[src/rtl/mc_fetch_unit.sv]
`default_nettype none
// ============================================================================
// Module   : mc_fetch_unit
// Purpose  : Fetch/state datapath slice of a multi-cycle processor. Holds the
//            control-state register, PC, IR, MDR and ALUOut registers. It also
//            drives the memory address mux, counts instruction fetches and
//            flags illegal control states with a sticky bit.
// Ports    : clk, rst                  - clock, async active-high reset
//            NS                        - next control state (loaded every edge)
//            PCWr, PCWrCond, Zero      - PC write enables / branch qualifier
//            PCSrc                     - next-PC select
//            IorD                      - memory address select (0=PC,1=ALUOut)
//            IRWr                      - IR load enable (also counts fetches)
//            ALU_Result, Mem_Data      - same-cycle ALU output / memory data
//            S, OP_Code, Funct         - state and decode fields to control
//            PC, Mem_Addr, IR, MDR,
//            ALUOut                    - datapath registers and address
//            InstrCount, StateErr      - fetch counter, sticky illegal-state
// Revision : 1.0 - initial release
// ============================================================================
module mc_fetch_unit #(
    parameter logic [31:0] RESET_PC    = 32'h0000_0000,
    parameter logic [3:0]  MAX_STATE   = 4'd9,
    // Reset value of the fetch counter. Leave at zero in normal use; a
    // non-zero value only exists so the wrap-around can be exercised.
    parameter logic [31:0] COUNT_RESET = 32'h0000_0000
) (
    input  logic        clk,
    input  logic        rst,
    input  logic [3:0]  NS,
    input  logic        PCWr,
    input  logic        PCWrCond,
    input  logic [1:0]  PCSrc,
    input  logic        IorD,
    input  logic        IRWr,
    input  logic        Zero,
    input  logic [31:0] ALU_Result,
    input  logic [31:0] Mem_Data,
    output logic [3:0]  S,
    output logic [5:0]  OP_Code,
    output logic [5:0]  Funct,
    output logic [31:0] PC,
    output logic [31:0] Mem_Addr,
    output logic [31:0] IR,
    output logic [31:0] MDR,
    output logic [31:0] ALUOut,
    output logic [31:0] InstrCount,
    output logic        StateErr
);

    logic [3:0]  r_state;
    logic [31:0] r_pc;
    logic [31:0] r_ir;
    logic [31:0] r_mdr;
    logic [31:0] r_alu_out;
    logic [31:0] r_instr_count;
    logic        r_state_err;

    logic        w_pc_en;
    logic [31:0] w_pc_next;

    // Next-PC selection. PCSrc=11 selects the current PC so an enabled
    // write with that select behaves as a hold.
    always_comb begin
        w_pc_en = PCWr | (PCWrCond & Zero);
        case (PCSrc)
            2'b00:   w_pc_next = ALU_Result;
            2'b01:   w_pc_next = r_alu_out;
            2'b10:   w_pc_next = {r_pc[31:28], r_ir[25:0], 2'b00};
            default: w_pc_next = r_pc;
        endcase
    end

    // Control state: loaded unconditionally, illegal encodings included.
    // The error flag is the only reaction to an out-of-range state.
    always_ff @(posedge clk or posedge rst) begin
        if (rst) begin
            r_state     <= 4'd0;
            r_state_err <= 1'b0;
        end else begin
            r_state <= NS;
            if (NS > MAX_STATE) begin
                r_state_err <= 1'b1;
            end
        end
    end

    always_ff @(posedge clk or posedge rst) begin
        if (rst) begin
            r_pc <= RESET_PC;
        end else if (w_pc_en) begin
            r_pc <= w_pc_next;
        end
    end

    // IR and the fetch counter share IRWr. IR captures Mem_Data that was
    // addressed by the pre-update PC when a PC write occurs in the same cycle.
    always_ff @(posedge clk or posedge rst) begin
        if (rst) begin
            r_ir          <= 32'h0000_0000;
            r_instr_count <= COUNT_RESET;
        end else if (IRWr) begin
            r_ir          <= Mem_Data;
            r_instr_count <= r_instr_count + 32'd1;
        end
    end

    always_ff @(posedge clk or posedge rst) begin
        if (rst) begin
            r_mdr     <= 32'h0000_0000;
            r_alu_out <= 32'h0000_0000;
        end else begin
            r_mdr     <= Mem_Data;
            r_alu_out <= ALU_Result;
        end
    end

    assign S          = r_state;
    assign PC         = r_pc;
    assign IR         = r_ir;
    assign MDR        = r_mdr;
    assign ALUOut     = r_alu_out;
    assign InstrCount = r_instr_count;
    assign StateErr   = r_state_err;
    assign OP_Code    = r_ir[31:26];
    assign Funct      = r_ir[5:0];
    assign Mem_Addr   = IorD ? r_alu_out : r_pc;

endmodule
`default_nettype wire

[config.mk]
export PLATFORM = asap7
export DESIGN_NAME = mc_fetch_unit
export DESIGN_NICKNAME = d
export VERILOG_FILES = /design/src/rtl/mc_fetch_unit.sv
export SDC_FILE = /design/constraint.sdc
export NUM_CORES = 1
export LEC_CHECK = 0
export BUFFER_PORTS_ARGS = -buffer_cell BUFx2_ASAP7_75t_R
export CAP_MARGIN = 20
export CORE_MARGIN = 1
export CORE_UTILIZATION = 50
export CORNER = BC
export DETAILED_ROUTE_END_ITERATION = 10
export MAX_ROUTING_LAYER = M5
export PLACE_DENSITY_LB_ADDON = 0.3
export SLEW_MARGIN = 20
export SYNTH_ARGS = -nofsm -noshare
export SYNTH_HDL_FRONTEND = slang
export SYNTH_SLANG_ARGS = --single-unit
[constraint.sdc]
# times in ps, capacitances in fF
create_clock -name clk -period 670 [get_ports clk]
set_input_delay 134 -clock clk [delete_from_list [all_inputs] [get_ports clk]]
set_output_delay 134 -clock clk [all_outputs]
set_load 2 [all_outputs]
[asap7_excerpts/config.mk]
# From asap7/config.mk (excerpt)
# The design's config.mk overrides what is set with ?=.
export DONT_USE_CELLS          = *x1p*_ASAP7* *xp*_ASAP7*
export DONT_USE_CELLS          += SDF* ICG*
export IO_PLACER_H             ?= M4
export IO_PLACER_V             ?= M5
export PLACE_DENSITY ?= 0.60
export MIN_ROUTING_LAYER       ?= M2
export MIN_CLK_ROUTING_LAYER   ?= M4
export MAX_ROUTING_LAYER       ?= M7
[asap7_excerpts/tech.lef]
# From asap7/lef/asap7_tech_1x_201209.lef (excerpt)
LAYER M2
  TYPE ROUTING ;
  DIRECTION HORIZONTAL ;
  WIDTH 0.018 ;
  PITCH 0.045 0.036 ;
END M2
LAYER M3
  TYPE ROUTING ;
  DIRECTION VERTICAL ;
  PITCH 0.036 ;
  WIDTH 0.018 ;
END M3
LAYER M4
  TYPE ROUTING ;
  DIRECTION HORIZONTAL ;
  PITCH 0.048 ;
  WIDTH 0.024 ;
END M4
LAYER M5
  TYPE ROUTING ;
  DIRECTION VERTICAL ;
  PITCH 0.048 ;
  WIDTH 0.024 ;
END M5
LAYER M6
  TYPE ROUTING ;
  DIRECTION HORIZONTAL ;
  PITCH 0.064 ;
  WIDTH 0.032 ;
END M6
LAYER M7
  TYPE ROUTING ;
  DIRECTION VERTICAL ;
  PITCH 0.064 ;
  WIDTH 0.032 ;
  TYPE ROUTING ;
  DIRECTION VERTICAL ;
END M7
# From asap7/lef/asap7sc7p5t_28_R_1x_220121a.lef (excerpt)
SITE asap7sc7p5t
  CLASS CORE ;
  SIZE 0.054 BY 0.270 ;
END asap7sc7p5t
[asap7_excerpts/setRC.tcl]
# From asap7/setRC.tcl (excerpt)
# kohm/um and fF/um, for estimates until the routed wires are extracted.
set_layer_rc -layer M2 -resistance 4.62311E-02 -capacitance 1.84542E-01
set_layer_rc -layer M3 -resistance 3.63251E-02 -capacitance 1.53955E-01
set_layer_rc -layer M4 -resistance 2.03083E-02 -capacitance 1.89434E-01
set_layer_rc -layer M5 -resistance 1.93005E-02 -capacitance 1.71593E-01
set_layer_rc -layer M6 -resistance 1.18619E-02 -capacitance 1.76146E-01
set_layer_rc -layer M7 -resistance 1.25311E-02 -capacitance 1.47030E-01
set_wire_rc -signal -resistance 3.23151E-02 -capacitance 1.73323E-01
set_wire_rc -clock -resistance 5.13971E-02 -capacitance 1.44549E-01
[asap7_excerpts/cells.lib]
/* Excerpt of the cell library that the flow read, with its values unchanged. It holds, for a
   selection of cell families, the type with the most total area after synthesis of the first run.
   It also covers part of the worst setup path after synthesis of the first run. Delay tables are
   given for some arcs of that path. Where several tables fit an arc's edges, the slowest sets its
   delay; tables that set no delay on this path are left out. Units and nominal conditions, the same
   in each file, are given once. Everything else is left out. */
/* asap7/lib/NLDM/asap7sc7p5t_INVBUF_RVT_FF_nldm_220122.lib.gz */
library (asap7sc7p5t_INVBUF_RVT_FF_nldm_211120) {
  delay_model : table_lookup;
  capacitive_load_unit (1,ff);
  leakage_power_unit : "1pW";
  time_unit : "1ps";
  voltage_unit : "1V";
  nom_temperature : 0;
  nom_voltage : 0.77;
  operating_conditions (PVT_0P77V_0C) {
    process : 1;
    temperature : 0;
    voltage : 0.77;
  }
  lu_table_template (delay_template_7x7_x1) {
    variable_1 : input_net_transition;
    variable_2 : total_output_net_capacitance;
  }
  cell (BUFx2_ASAP7_75t_R) {
    area : 0.0729;
    pin (Y) {
      direction : output;
      function : "A";
      timing () {
        related_pin : "A";
        timing_sense : positive_unate;
        timing_type : combinational;
        cell_fall (delay_template_7x7_x1) {
          index_1 ("5, 10, 20, 40, 80, 160, 320");
          index_2 ("1.44, 2.88, 5.76, 11.52, 23.04, 46.08, 92.16");
          values ( \
            "13.3951, 15.6055, 19.421, 26.363, 39.8217, 66.6058, 120.096", \
            "15.033, 17.2451, 21.0313, 27.9712, 41.4448, 68.2199, 121.71", \
            "18.1586, 20.3794, 24.1683, 31.066, 44.5322, 71.325, 124.821", \
            "22.9131, 25.2633, 29.1814, 36.1697, 49.6531, 76.4239, 129.922", \
            "29.5341, 32.0679, 36.0939, 43.2757, 56.7233, 83.4518, 136.725", \
            "38.7051, 41.5085, 45.8997, 53.2235, 66.7106, 93.3994, 146.873", \
            "51.8613, 55.0698, 59.9474, 67.7138, 81.4166, 108.192, 161.789" \
          );
        }
      }
    }
    pin (A) {
      direction : input;
      capacitance : 0.577042;
      rise_capacitance : 0.577042;
      fall_capacitance : 0.576706;
    }
  }
  cell (INVx1_ASAP7_75t_R) {
    area : 0.04374;
    leakage_power () {
      value : 32.6162;
    }
    pin (Y) {
      direction : output;
      function : "!A";
    }
    pin (A) {
      direction : input;
      capacitance : 0.683716;
      rise_capacitance : 0.683678;
      fall_capacitance : 0.683716;
    }
  }
}
/* asap7/lib/NLDM/asap7sc7p5t_OA_RVT_FF_nldm_211120.lib.gz */
library (asap7sc7p5t_OA_RVT_FF_nldm_211120) {
  lu_table_template (delay_template_7x7_x1) {
    variable_1 : input_net_transition;
    variable_2 : total_output_net_capacitance;
  }
  cell (OA21x2_ASAP7_75t_R) {
    area : 0.10206;
    leakage_power () {
      value : 118.393;
    }
    pin (Y) {
      direction : output;
      function : "(A1 * B) + (A2 * B)";
      timing () {
        related_pin : "B";
        timing_sense : positive_unate;
        timing_type : combinational;
        when : "(A1 * !A2)";
        cell_rise (delay_template_7x7_x1) {
          index_1 ("5, 10, 20, 40, 80, 160, 320");
          index_2 ("1.44, 2.88, 5.76, 11.52, 23.04, 46.08, 92.16");
          values ( \
            "16.2206, 18.7715, 23.1502, 31.1067, 46.4611, 76.8978, 137.659", \
            "17.1387, 19.688, 24.067, 32.0298, 47.3849, 77.8255, 138.587", \
            "18.9316, 21.4773, 25.8598, 33.8223, 49.1643, 79.6105, 140.368", \
            "21.713, 24.3251, 28.7729, 36.8195, 52.1936, 82.6403, 143.418", \
            "25.7161, 28.3808, 32.8934, 40.9589, 56.4464, 86.9932, 147.727", \
            "31.0501, 33.8855, 38.5195, 46.6284, 62.1785, 92.6434, 153.608", \
            "37.5161, 40.666, 45.6937, 54.1401, 69.7116, 100.244, 161.192" \
          );
        }
      }
    }
    pin (A1) {
      direction : input;
      capacitance : 0.618357;
      rise_capacitance : 0.61012;
      fall_capacitance : 0.618357;
    }
    pin (A2) {
      direction : input;
      capacitance : 0.64849;
      rise_capacitance : 0.64849;
      fall_capacitance : 0.648421;
    }
    pin (B) {
      direction : input;
      capacitance : 0.636321;
      rise_capacitance : 0.636321;
      fall_capacitance : 0.629252;
    }
  }
}
/* asap7/lib/NLDM/asap7sc7p5t_SIMPLE_RVT_FF_nldm_211120.lib.gz */
library (asap7sc7p5t_SIMPLE_RVT_FF_nldm_250407) {
  cell (NAND2x1_ASAP7_75t_R) {
    area : 0.08748;
    cell_leakage_power : 73.0228;
    leakage_power () {
      value : 73.0228;
    }
    pin (Y) {
      direction : output;
      function : "(!A) + (!B)";
    }
    pin (A) {
      direction : input;
      capacitance : 1.07898;
      rise_capacitance : 1.07898;
      fall_capacitance : 1.04531;
    }
    pin (B) {
      direction : input;
      capacitance : 1.08055;
      rise_capacitance : 1.07894;
      fall_capacitance : 1.08055;
    }
  }
}
/* asap7/lib/NLDM/asap7sc7p5t_SEQ_RVT_FF_nldm_220123.lib */
library (asap7sc7p5t_SEQ_RVT_FF_nldm_220123) {
  cell (DFFASRHQNx1_ASAP7_75t_R) {
    area : 0.37908;
    leakage_power () {
      value : 190.671;
    }
    pin (QN) {
      direction : output;
      function : "IQN";
    }
    pin (CLK) {
      direction : input;
      capacitance : 0.503152;
      rise_capacitance : 0.503152;
      fall_capacitance : 0.502958;
    }
    pin (D) {
      direction : input;
      capacitance : 0.623429;
      rise_capacitance : 0.623429;
      fall_capacitance : 0.620511;
    }
    pin (RESETN) {
      direction : input;
      capacitance : 0.802909;
      rise_capacitance : 0.802909;
      fall_capacitance : 0.800303;
    }
    pin (SETN) {
      direction : input;
      capacitance : 1.16446;
      rise_capacitance : 1.16211;
      fall_capacitance : 1.16446;
    }
    ff (IQN,IQNN) {
      clear : "!SETN";
      clocked_on : "CLK";
      next_state : "!D";
      preset : "!RESETN";
    }
  }
}
; Yosys cells after proc, flatten, opt, wreduce, memory -nomap -nowiden
; Index checks and enable logic that the tools add are counted.
; W data, S select, Z words.
[op_classes]
add_sub_neg = 1
order_cmp = 1
n_eq_ne = 2
muxes = 2
n_bitwise = 3
n_reduce_logical = 5
[op_table]
columns = op, count
row1 = $pmux W32 S3, 1
row2 = $add A32 B1 Y32 const B, 1
row3 = $mux W32, 1
row4 = $gt A4 B4 Y1 const B, 1
row5 = $reduce_and A3 Y1, 1
row6 = $reduce_bool A3 Y1, 1
row7 = $eq A2 B1 Y1 const B, 1
row8 = $eq A2 B2 Y1 const B, 1
row9 = $logic_not A2 Y1, 1
row10 = $reduce_and A2 Y1, 1
row11 = $reduce_bool A2 Y1, 1
row12 = $and A1 B1 Y1, 1
row13 = $not A1 Y1, 1
row14 = $or A1 B1 Y1, 1
[totals]
regBits = 165
input_bits = 77
out_inout_bits = 209
word_cells = 22

; Logic depth before layout (Yosys ltp)
; Gate-level depths: netlist of the first run.
[logic_depth]
ltp_word = 3
mapped_depth = 6
depth_no_buf = 4

; Worst setup path before layout of the first run
; No wires, ideal clock.
[synth_timing]
path_kind = in2out
from = input IorD
to = output Mem_Addr[10]
arrival_ps = 214.9
required_ps = 536.0
slack_ps = 321.1
cell_stages = 4
path_buffers = 2
cell_sequence = BUFx2 > BUFx2 > NAND2x1 > OA21x2
[synth_via]
elab_chain_len = 1
[synth_rtl]
columns = element, line
row1 = start: declaration, 34  ; input logic IorD,
row2 = $mux W32, 127  ; assign Mem_Addr = IorD ? r_alu_out : r_pc;
row3 = end: declaration, 43  ; output logic [31:0] Mem_Addr,
; No other way between the ends.

; Worst setup path after layout of the first run
[layout_timing]
from = input IorD
to = output Mem_Addr[5]
; The elaborated chain is that of the path after synthesis.

; Cells and area after synthesis of the first run, for the excerpt's cell types
[synth_cell_usage]
columns = cell, count, total_area_um2
row1 = DFFASRHQNx1, 165, 62.548
row2 = NAND2x1, 171, 14.959
row3 = INVx1, 168, 7.348
row4 = OA21x2, 70, 7.144
row5 = BUFx2, 49, 3.572
row6 = other types (22), 183, 24.640
row7 = total, 806, 120.212

; Cell delays on the worst setup path before layout of the first run
; No wires, ideal clock.
[synth_path_start]
path_kind = in2out
input_arrival_ps = 134.0
[synth_arcs]
columns = cell, arc, edge_in_out, input_slew_ps, load_cap_fF, arc_delay_ps, t_out_ps
row1 = BUFx2, A to Y, fall to fall, 0.0, 7.78, 20.2, 154.2
row2 = BUFx2, A to Y, fall to fall, 22.1, 10.81, 30.8, 185.0
row3 = NAND2x1, B to Y, fall to rise, 29.6, 0.64, 11.2, 196.3
row4 = OA21x2, B to Y, rise to rise, 13.1, 2.00, 18.7, 214.9
[synth_path_end]
arrival_ps = 214.9
required_ps = 536.0
slack_ps = 321.1

==> results of run 1 <==
==> worst max path at each step <==
stage / from / endpoint / slack [ps] / cells past startpoint
floorplan: rst / ALUOut[0] / 226 / 1
global placement: IorD / Mem_Addr[8] / 251 / 4
detailed placement: IorD / Mem_Addr[8] / 247 / 4
CTS: IorD / Mem_Addr[8] / 247 / 4
global route: IorD / Mem_Addr[5] / 234 / 4
finish: IorD / Mem_Addr[5] / 240 / 4
==> flip-flops by register name (all words and copies together) (netlist names) <==
register	cells
ALUOut	32
IR	32
InstrCount	32
MDR	32
PC	32
S	4
StateErr	1
==> worst register-to-register path, stage by stage, from the launching register on <==
cell and delay (ps):
DFFASRHQNx1 51, OR3x1 44, OR4x2 56, OR5x1 41
XNOR2x2 22
==> power by group through the flow <==
stage / Combinational (uW) / Sequential [uW] / Clock (uW)
floorplan: 199 / 396 / 0
global placement: 280 / 395 / 0
detailed placement: 285 / 395 / 0
CTS: 286 / 389 / 337
global route: 299 / 391 / 347
finish: 285 / 389 / 333
==> cells in the mapped netlist (all sizes together) <==
cell type,instances
NOR2,5
OAI21,27
AO21,3
NOR3,1
AND2,2
AO31,26
TIEHI,1
OR2,10
OA21,70
NAND2,171
AND3,1
OR3,15
OR4,18
AOI21,4
INV,169
DFFASRHQN,165
XNOR2,29
OR5,6
AO221,4
BUF,51
OA211,28
==> stage by stage <==
stage	cell area, um2	total power [uW]	hold WS [ps]	instances	util, %
6_report	154.9	1007	39.37	1359	65.16
5_1_grt	154.9	1037	39.72	1359	65.16
4_1_cts	154.2	1011	39.51	1357	64.89
3_5_place_dp	149.1	680.4	39.31	1326	62.74
3_3_place_gp	148.1	675.2	39.18	1322	62.30
2_1_floorplan	127.4	594.3	38.04	970	-
==> per-layer routing <==
| metal | vias up | share of wire, % | track usage, % |
|---|---|---|---|
| M7 | - | 0 | - |
| M6 | 0 | 0 | - |
| M5 | 0 | 6.6 | 4.143 |
| M4 | 181 | 11 | 4.042 |
| M3 | 545 | 47 | 19.70 |
| M2 | 4495 | 35 | 22.95 |
| M1 | 3182 | - | - |
==> cell usage in the layout, fill, tap and decap left out, types with 6 or more instances in the layout <==
cell           n
NAND2x1      171
BUFx10        18
OR3x1         12
XNOR2x2       23
DFFASRHQNx1  165
OR4x1         16
INVx1        167
OA21x2        70
OAI21x1       27
OA211x2       28
AO31x2        26
XNOR2x1        6
OR5x1          6
BUFx2        286
TIEHIx1      165
OR2x2         10
==> layout make-up <==
class / count / area, um2
sequential: 165 / 62.55
multi-input combinational: 420 / 46.36
tie: 165 / 7.217
tap: 114 / 3.324
inverter: 169 / 7.436
fill: 1282 / 82.81
clock buffer: 22 / 4.316
clock inverter: 9 / 0.7873
timing repair buffer: 295 / 22.88
==> cells by family (layout without fill, tap and decap cells) <==
kind of cell | Yosys count | in the layout | synth area share [%]
other cells | 1 | 165 | 0.03639
compound gates | 162 | 162 | 17.42
xor+xnor | 29 | 29 | 3.942
flops | 165 | 165 | 52.03
simple gates | 229 | 229 | 17.20
buf+inv | 220 | 495 | 9.375
==> impl_metrics.ini, run 1 <==
[status]
status = complete, no violations

[clock_network]
cts-htree-levels = 4
cts_hold_buf = 0
cts_tree = built
cts_resized = 0
root_buffer = BUFx4
post_cts.repair.setup_buffers = 0
cts.clk_slew.worst_paths_ps = 13
clock-sinks = 165
cts.path.max_buffers = 2
cts_buffers = 17
clk_latency_ps = 64

[routing]
m4WireLength_um = 282
wirelength_m2_um = 922
detailroute.wirelength.m3_mm = 1.222
drc = 0
vias = 8403
wl_per_cell_um = 1.913
ant_nets = 0
routed_wl_mm = 2.600
drt_iter0_drc = 181
viasPerCell = 6.183
drtPass1Iterations = 4

[pwr]
switching_share_pct = 32.73
power_density_nw_per_um2 = 6499
pwr-share-comb_pct = 28.3
power_frac_seq_pct = 38.6
vdd_drop_max_v = 0.002013
intPower_uw = 677.0
p_sw_uw = 329.5
pwr-share-clk_pct = 33.1
p_leak_uw = 0.07340

[floorplan]
fp.coreArea_um2 = 237.7
row_count = 57
io-pin-count = 286
die_h_um = 17.51
initial_core_util_pct = 50.58
die_area_um2 = 306.4
fp.dieW_um = 17.51

[sta]
post-route-period-util_pct = 64.22
drv_slew = 0
clock_skew_ps = 5.115
relSlewSlack_pct = 32.80
fmax_mhz = 2324
worst_pin_slew_ps = 215.0
final-hold-violation-count = 0
rsz0062_at_grt = no
setup_viol = 0
min_period_ps = 430.3
tns_ps = 0
setup_ws_ps = 239.7

[worst_hold_path]
min_to = PC[0]
min_from = PC[0]
hold_depth = 1
hp-class = register to register

[critical_path]
cp.buffers_inverters = 2
crit_path_cell_trace = BUFx2 -> NAND2x1 -> OA21x2 -> BUFx2
max_stage_delay_ps = 77
endpoint_kind = output pin
cp.arrival_ps = 296
cpMostUsedCell = BUFx2
critical_path_class = input pin to output pin
reg2reg_depth = 4
worstPathRequired_ps = 536
r2r_start = InstrCount[0]
cp_max_fo = 64
r2r-end = InstrCount[25]
r2r_slack_ps = 441
startpoint_type = input pin
slowest_stage = BUFx2
crit_family = buffers and inverters

[grt]
grt_usage_pct = 13.36
grt_pass1_wl_mm = 3.997
grt_max_degree = 69
grt_pass1_vias = 7932
overflow = 0

[run]
cap_viol_max_count = 0

[yosys]
synth_largest_area_cell = DFFASRHQNx1
synth_seq_cells = 165
yosysSeqAreaShare_pct = 52.03
synth_cells = 806
synth_area_leaders = DFFASRHQNx1 52%, NAND2x1 12%, INVx1 6.1%
synth_area_um2 = 120.2
synth_area_per_cell_um2 = 0.1491
ys.warnings.count = 1
synth_top_area_share_pct = 52.03
yosysUniqueCellTypes = 27

[place]
dp.final_hpwl_mm = 2.009
routabilityCongestion = 0.6105
dpl_worst_slack_ps = 247.4
portBuffers = 285

[finish]
area.growth.synth_to_final_pct = 28.83
nets = 1310
n_antenna_cell = 0
layout-drive-gt1-share_pct = 39.60
Note: power is estimated with default switching activity, not from simulation.
==> run 2, diff against run 1 <==
CORE_UTILIZATION = 48   (was 50)
clock period = 380 ps   (was 670 ps; I/O delays follow)
==> run 2 against run 1 <==
Effect of this change: flip-flop and latch count did not move; die area rose by 3.7%; clock-buffer cell count fell by 4; sequential power rose by 76%; non-clock buffer count rose by 4; critical path depth rose by 1; worst setup slack got worse by 140 ps; critical path type unchanged; critical endpoint is now Mem_Addr[14]; largest power group unchanged.
==> impl_metrics.ini, run 2 (synthesized netlist as in run 1, its figures left out) <==
[status]
status = complete, no violations

[finish]
layout_common_cells = 286 x BUFx2, 171 x NAND2x1, 167 x INVx1
layout-drive-gt1-share_pct = 39.79
layout_commonest_cell = BUFx2
n_antenna_cell = 0
area.growth.synth_to_final_pct = 28.31
nets = 1314

[floorplan]
initial_core_util_pct = 48.68
row_count = 58
die_h_um = 17.83
io-pin-count = 286
fp.coreArea_um2 = 246.9
fp.dieW_um = 17.83
die_area_um2 = 317.7

[grt]
grt_pass1_vias = 8148
grt_pass1_wl_mm = 4.149
grt_max_degree = 58
overflow = 0
grt_usage_pct = 13.18

[critical_path]
endpoint_kind = output pin
cp_max_fo = 28
reg2reg_depth = 4
startpoint_type = input pin
critical_path_class = input pin to output pin
cp.arrival_ps = 206
worstPathRequired_ps = 304

[sta]
fin_hold_ws_ps = 8.221
final-hold-violation-count = 0
min_period_ps = 282.3
setup_viol = 0
rsz0062_at_grt = no
tns_ps = 0
relSlewSlack_pct = 54.81
worst_pin_slew_ps = 144.6
fmax_mhz = 3543
clock_skew_ps = 6.489
drv_slew = 0
post-route-period-util_pct = 74.29

[place]
routabilityCongestion = 0.6119
dp.final_hpwl_mm = 2.042
portBuffers = 285

[clock_network]
clock-sinks = 165
post_cts.repair.setup_buffers = 0
cts_buffers = 17
cts-htree-levels = 4
cts_resized = 0
cts.path.max_buffers = 2
cts_tree = built
clk_latency_ps = 66
cts.clk_slew.worst_paths_ps = 16
root_buffer = BUFx4
cts_hold_buf = 0

[pwr]
p_leak_uw = 0.07203
power_frac_seq_pct = 39.6
power_density_nw_per_um2 = 11230
intPower_uw = 1132
vdd_drop_max_v = 0.004359
pwr-share-clk_pct = 31.7
switching_share_pct = 34.64
p_sw_uw = 600.2
pwr-share-comb_pct = 28.7

[routing]
routed_wl_mm = 2.647
drc = 0
drtPass1Iterations = 4
ant_nets = 0
drt_iter0_drc = 178
m4WireLength_um = 247
vias = 8488
wirelength_m2_mm = 1.022
viasPerCell = 6.218
wl_per_cell_um = 1.939
routed.top_layer = M5
detailroute.wirelength.m3_mm = 1.216

[worst_hold_path]
hold_depth = 1
hp-class = input pin to register

[run]
cap_viol_max_count = 0
==> run 2: changes by cell type in the layout (fill, tap and decap cells not counted), sizes merged <==
| cell | delta |
|---|---|
| CKINVDC | +2 |
| INV | +2 |
==> run 2: area by class of cell <==
| cell class | count | area (um2) |
|---|---|---|
| clock buffer | 18 | 3.441 |
| clock inverter | 13 | 1.618 |
| sequential | 165 | 62.55 |
| fill | 1365 | 92.69 |
| timing repair buffer | 299 | 22.23 |
| tie | 165 | 7.217 |
| inverter | 169 | 7.436 |
| multi-input combinational | 420 | 46.36 |
| tap | 116 | 3.383 |
==> run 2: path summary, 6_finish.rpt <==
path	startpoint	to	slack, ps
min in group asynchronous	rst	MDR[10]	38
hold reg to reg	PC[0]	PC[0]	40
hold / removal	ALU_Result[28]	ALUOut[28]	8
setup / recovery	IorD	Mem_Addr[14]	98
max in group asynchronous	rst	IR[4]	248
setup reg to reg	InstrCount[0]	InstrCount[17]	152
==> run 2: critical path: stages <==
cell     delay (ps)
BUFx2            27
BUFx3            42
NAND2x1          16
OA21x2           17
BUFx2            15
==> run 2: per-stage QoR <==
step | cell area [um2] | util (%) | cells | setup slack [ps] | power, uW
after floorplan | 127.4 | - | 970 | 147.1 | 1043
after global placement | 149.2 | 60.42 | 1334 | 103.7 | 1192
after detailed placement | 149.2 | 60.42 | 1334 | 102.5 | 1198
after CTS | 154.2 | 62.46 | 1365 | 102.1 | 1742
after global routing | 154.2 | 62.46 | 1365 | 95.22 | 1790
final | 154.2 | 62.46 | 1365 | 97.71 | 1733
==> run 2: power by group through the flow <==
stage	logic, uW	clock network, uW	registers (uW)
3_5_place_dp	500	0	697
5_1_grt	523	576	690
6_report	497	550	685
2_1_floorplan	350	0	693
3_3_place_gp	496	0	696
4_1_cts	502	554	686
==> run 2: routing by layer <==
metal	up-vias	GRT usage [%]
M7	-	-
M6	0	-
M5	0	3.853
M4	174	4.118
M3	552	18.82
M2	4574	23.42
M1	3188	-
==> run 3, diff against run 2 <==
CORE_UTILIZATION = 50   (was 48)
clock period = 280 ps   (was 380 ps; I/O delays follow)
==> run 3 against run 2 <==
Effect of this change: hold slack worse by 5.8 ps; core utilization up 5.2 points; non-clock buffer count increased by 75; global-route usage up 0.30 points; sequential power is 36% higher; via count up 4.6%; clock-buffer cell count up 4; worst setup slack lost 42 ps; flip-flop and latch count did not move; sequential share of layout area is 1.6 points lower; critical path depth down 1.
==> impl_metrics.ini, run 3 (synthesized netlist as in run 1, its figures left out) <==
[status]
status = complete, no violations

[pwr]
power_frac_seq_pct = 37.9
p_sw_uw = 812.1
power_density_nw_per_um2 = 15280
switching_share_pct = 33.07
pwr-share-comb_pct = 28.4
intPower_uw = 1644
pwr-share-clk_pct = 33.7
vdd_drop_max_v = 0.005017
p_leak_uw = 0.07625

[clock_network]
clock-sinks = 165
cts_resized = 0
cts_tree = built
cts-htree-levels = 4
cts.path.max_buffers = 2
cts_hold_buf = 68
clk_latency_ps = 64
root_buffer = BUFx4
cts.clk_slew.worst_paths_ps = 15
cts_buffers = 17
post_cts.repair.setup_buffers = 0

[routing]
vias = 8880
m4WireLength_um = 288
routed_wl_mm = 2.664
routed.top_layer = M5
viasPerCell = 6.171
ant_nets = 0
drc = 0
detailroute.wirelength.m3_mm = 1.284
wirelength_m2_um = 929
drtPass1Iterations = 4
wl_per_cell_um = 1.851
drt_iter0_drc = 170

[grt]
grt_usage_pct = 13.48
grt_max_degree = 65
overflow = 0
grt_pass1_vias = 8230
grt_pass1_wl_mm = 4.074

[place]
place_area_um2 = 149.5
portBuffers = 285
dp.final_hpwl_mm = 2.030
routabilityCongestion = 0.6205
dpl_worst_slack_ps = 62.17
dpl.cell_count = 1335

[floorplan]
row_count = 57
fp.dieW_um = 17.51
io-pin-count = 286
die_area_um2 = 306.4
fp.coreArea_um2 = 237.7
die_h_um = 17.51
initial_core_util_pct = 50.58

[finish]
layout_commonest_cell = BUFx2
layout_common_cells = 358 x BUFx2, 171 x NAND2x1, 167 x INVx1
layout-drive-gt1-share_pct = 43.25
final_cells = 1439
area.growth.synth_to_final_pct = 33.71
nets = 1389
final_area_um2 = 160.7
n_antenna_cell = 0

[critical_path]
endpoint_kind = register
worstPathRequired_ps = 328
startpoint_type = register
cp_max_fo = 14
cp.arrival_ps = 272
critical_path_class = register to register

[sta]
fmax_mhz = 4454
min_period_ps = 224.5
worst_pin_slew_ps = 103.9
setup_viol = 0
tns_ps = 0
relSlewSlack_pct = 67.53
post-route-period-util_pct = 80.18
drv_slew = 0
rsz0062_at_grt = no
clock_skew_ps = 5.165
final-hold-violation-count = 0
setup_ws_ps = 55.50

[run]
cap_viol_max_count = 0

[worst_hold_path]
hp-class = input pin to register
==> run 3: path summary, 6_finish.rpt <==
kind                            slack, ps          start  cells after the start             end
worst max-delay path                   55  InstrCount[0]                      4  InstrCount[17]
worst min-delay path                    2   Mem_Data[13]                      2         MDR[13]
worst max register to register         55  InstrCount[0]                      4  InstrCount[17]
worst min register to register         39          PC[1]                      1           PC[1]
max in group asynchronous             191            rst                      3          PC[21]
min in group asynchronous               4            rst                      2         MDR[28]
==> run 3: critical path, cell delays in order (launching register included) <==
cell	delay [ps]
DFFASRHQNx1	50
OR3x1	42
OR4x2	53
OR5x1	38
XNOR2x2	21
==> run 3: cell type report <==
| type | count | area, um2 |
|---|---|---|
| timing repair buffer | 374 | 27.86 |
| tie | 165 | 7.217 |
| sequential | 165 | 62.55 |
| tap | 114 | 3.324 |
| multi-input combinational | 420 | 46.36 |
| clock inverter | 10 | 1.604 |
| fill | 1239 | 76.95 |
| clock buffer | 22 | 4.374 |
| inverter | 169 | 7.436 |
==> run 3: metal layers <==
metal,global-route usage (%),up-vias
M7,-,-
M6,-,0
M5,3.612,0
M4,3.580,169
M3,20.72,606
M2,23.14,4766
M1,-,3339
==> run 3: power by group through the flow <==
stage | clock, uW | sequential (uW) | combinational [uW]
3_5_place_dp | 0 | 947 | 676
5_1_grt | 859 | 937 | 731
6_report | 828 | 931 | 698
2_1_floorplan | 0 | 940 | 476
3_3_place_gp | 0 | 944 | 672
4_1_cts | 835 | 931 | 700
==> run 3: through the flow <==
stage | total power, uW | util, % | hold WS [ps]
2_1_floorplan | 1416 | - | 38.04
3_3_place_gp | 1616 | 62.90 | 39.08
3_5_place_dp | 1623 | 62.90 | 39.28
4_1_cts | 2466 | 67.50 | 0.8680
5_1_grt | 2527 | 67.62 | 0.2033
6_report | 2456 | 67.62 | 2.398
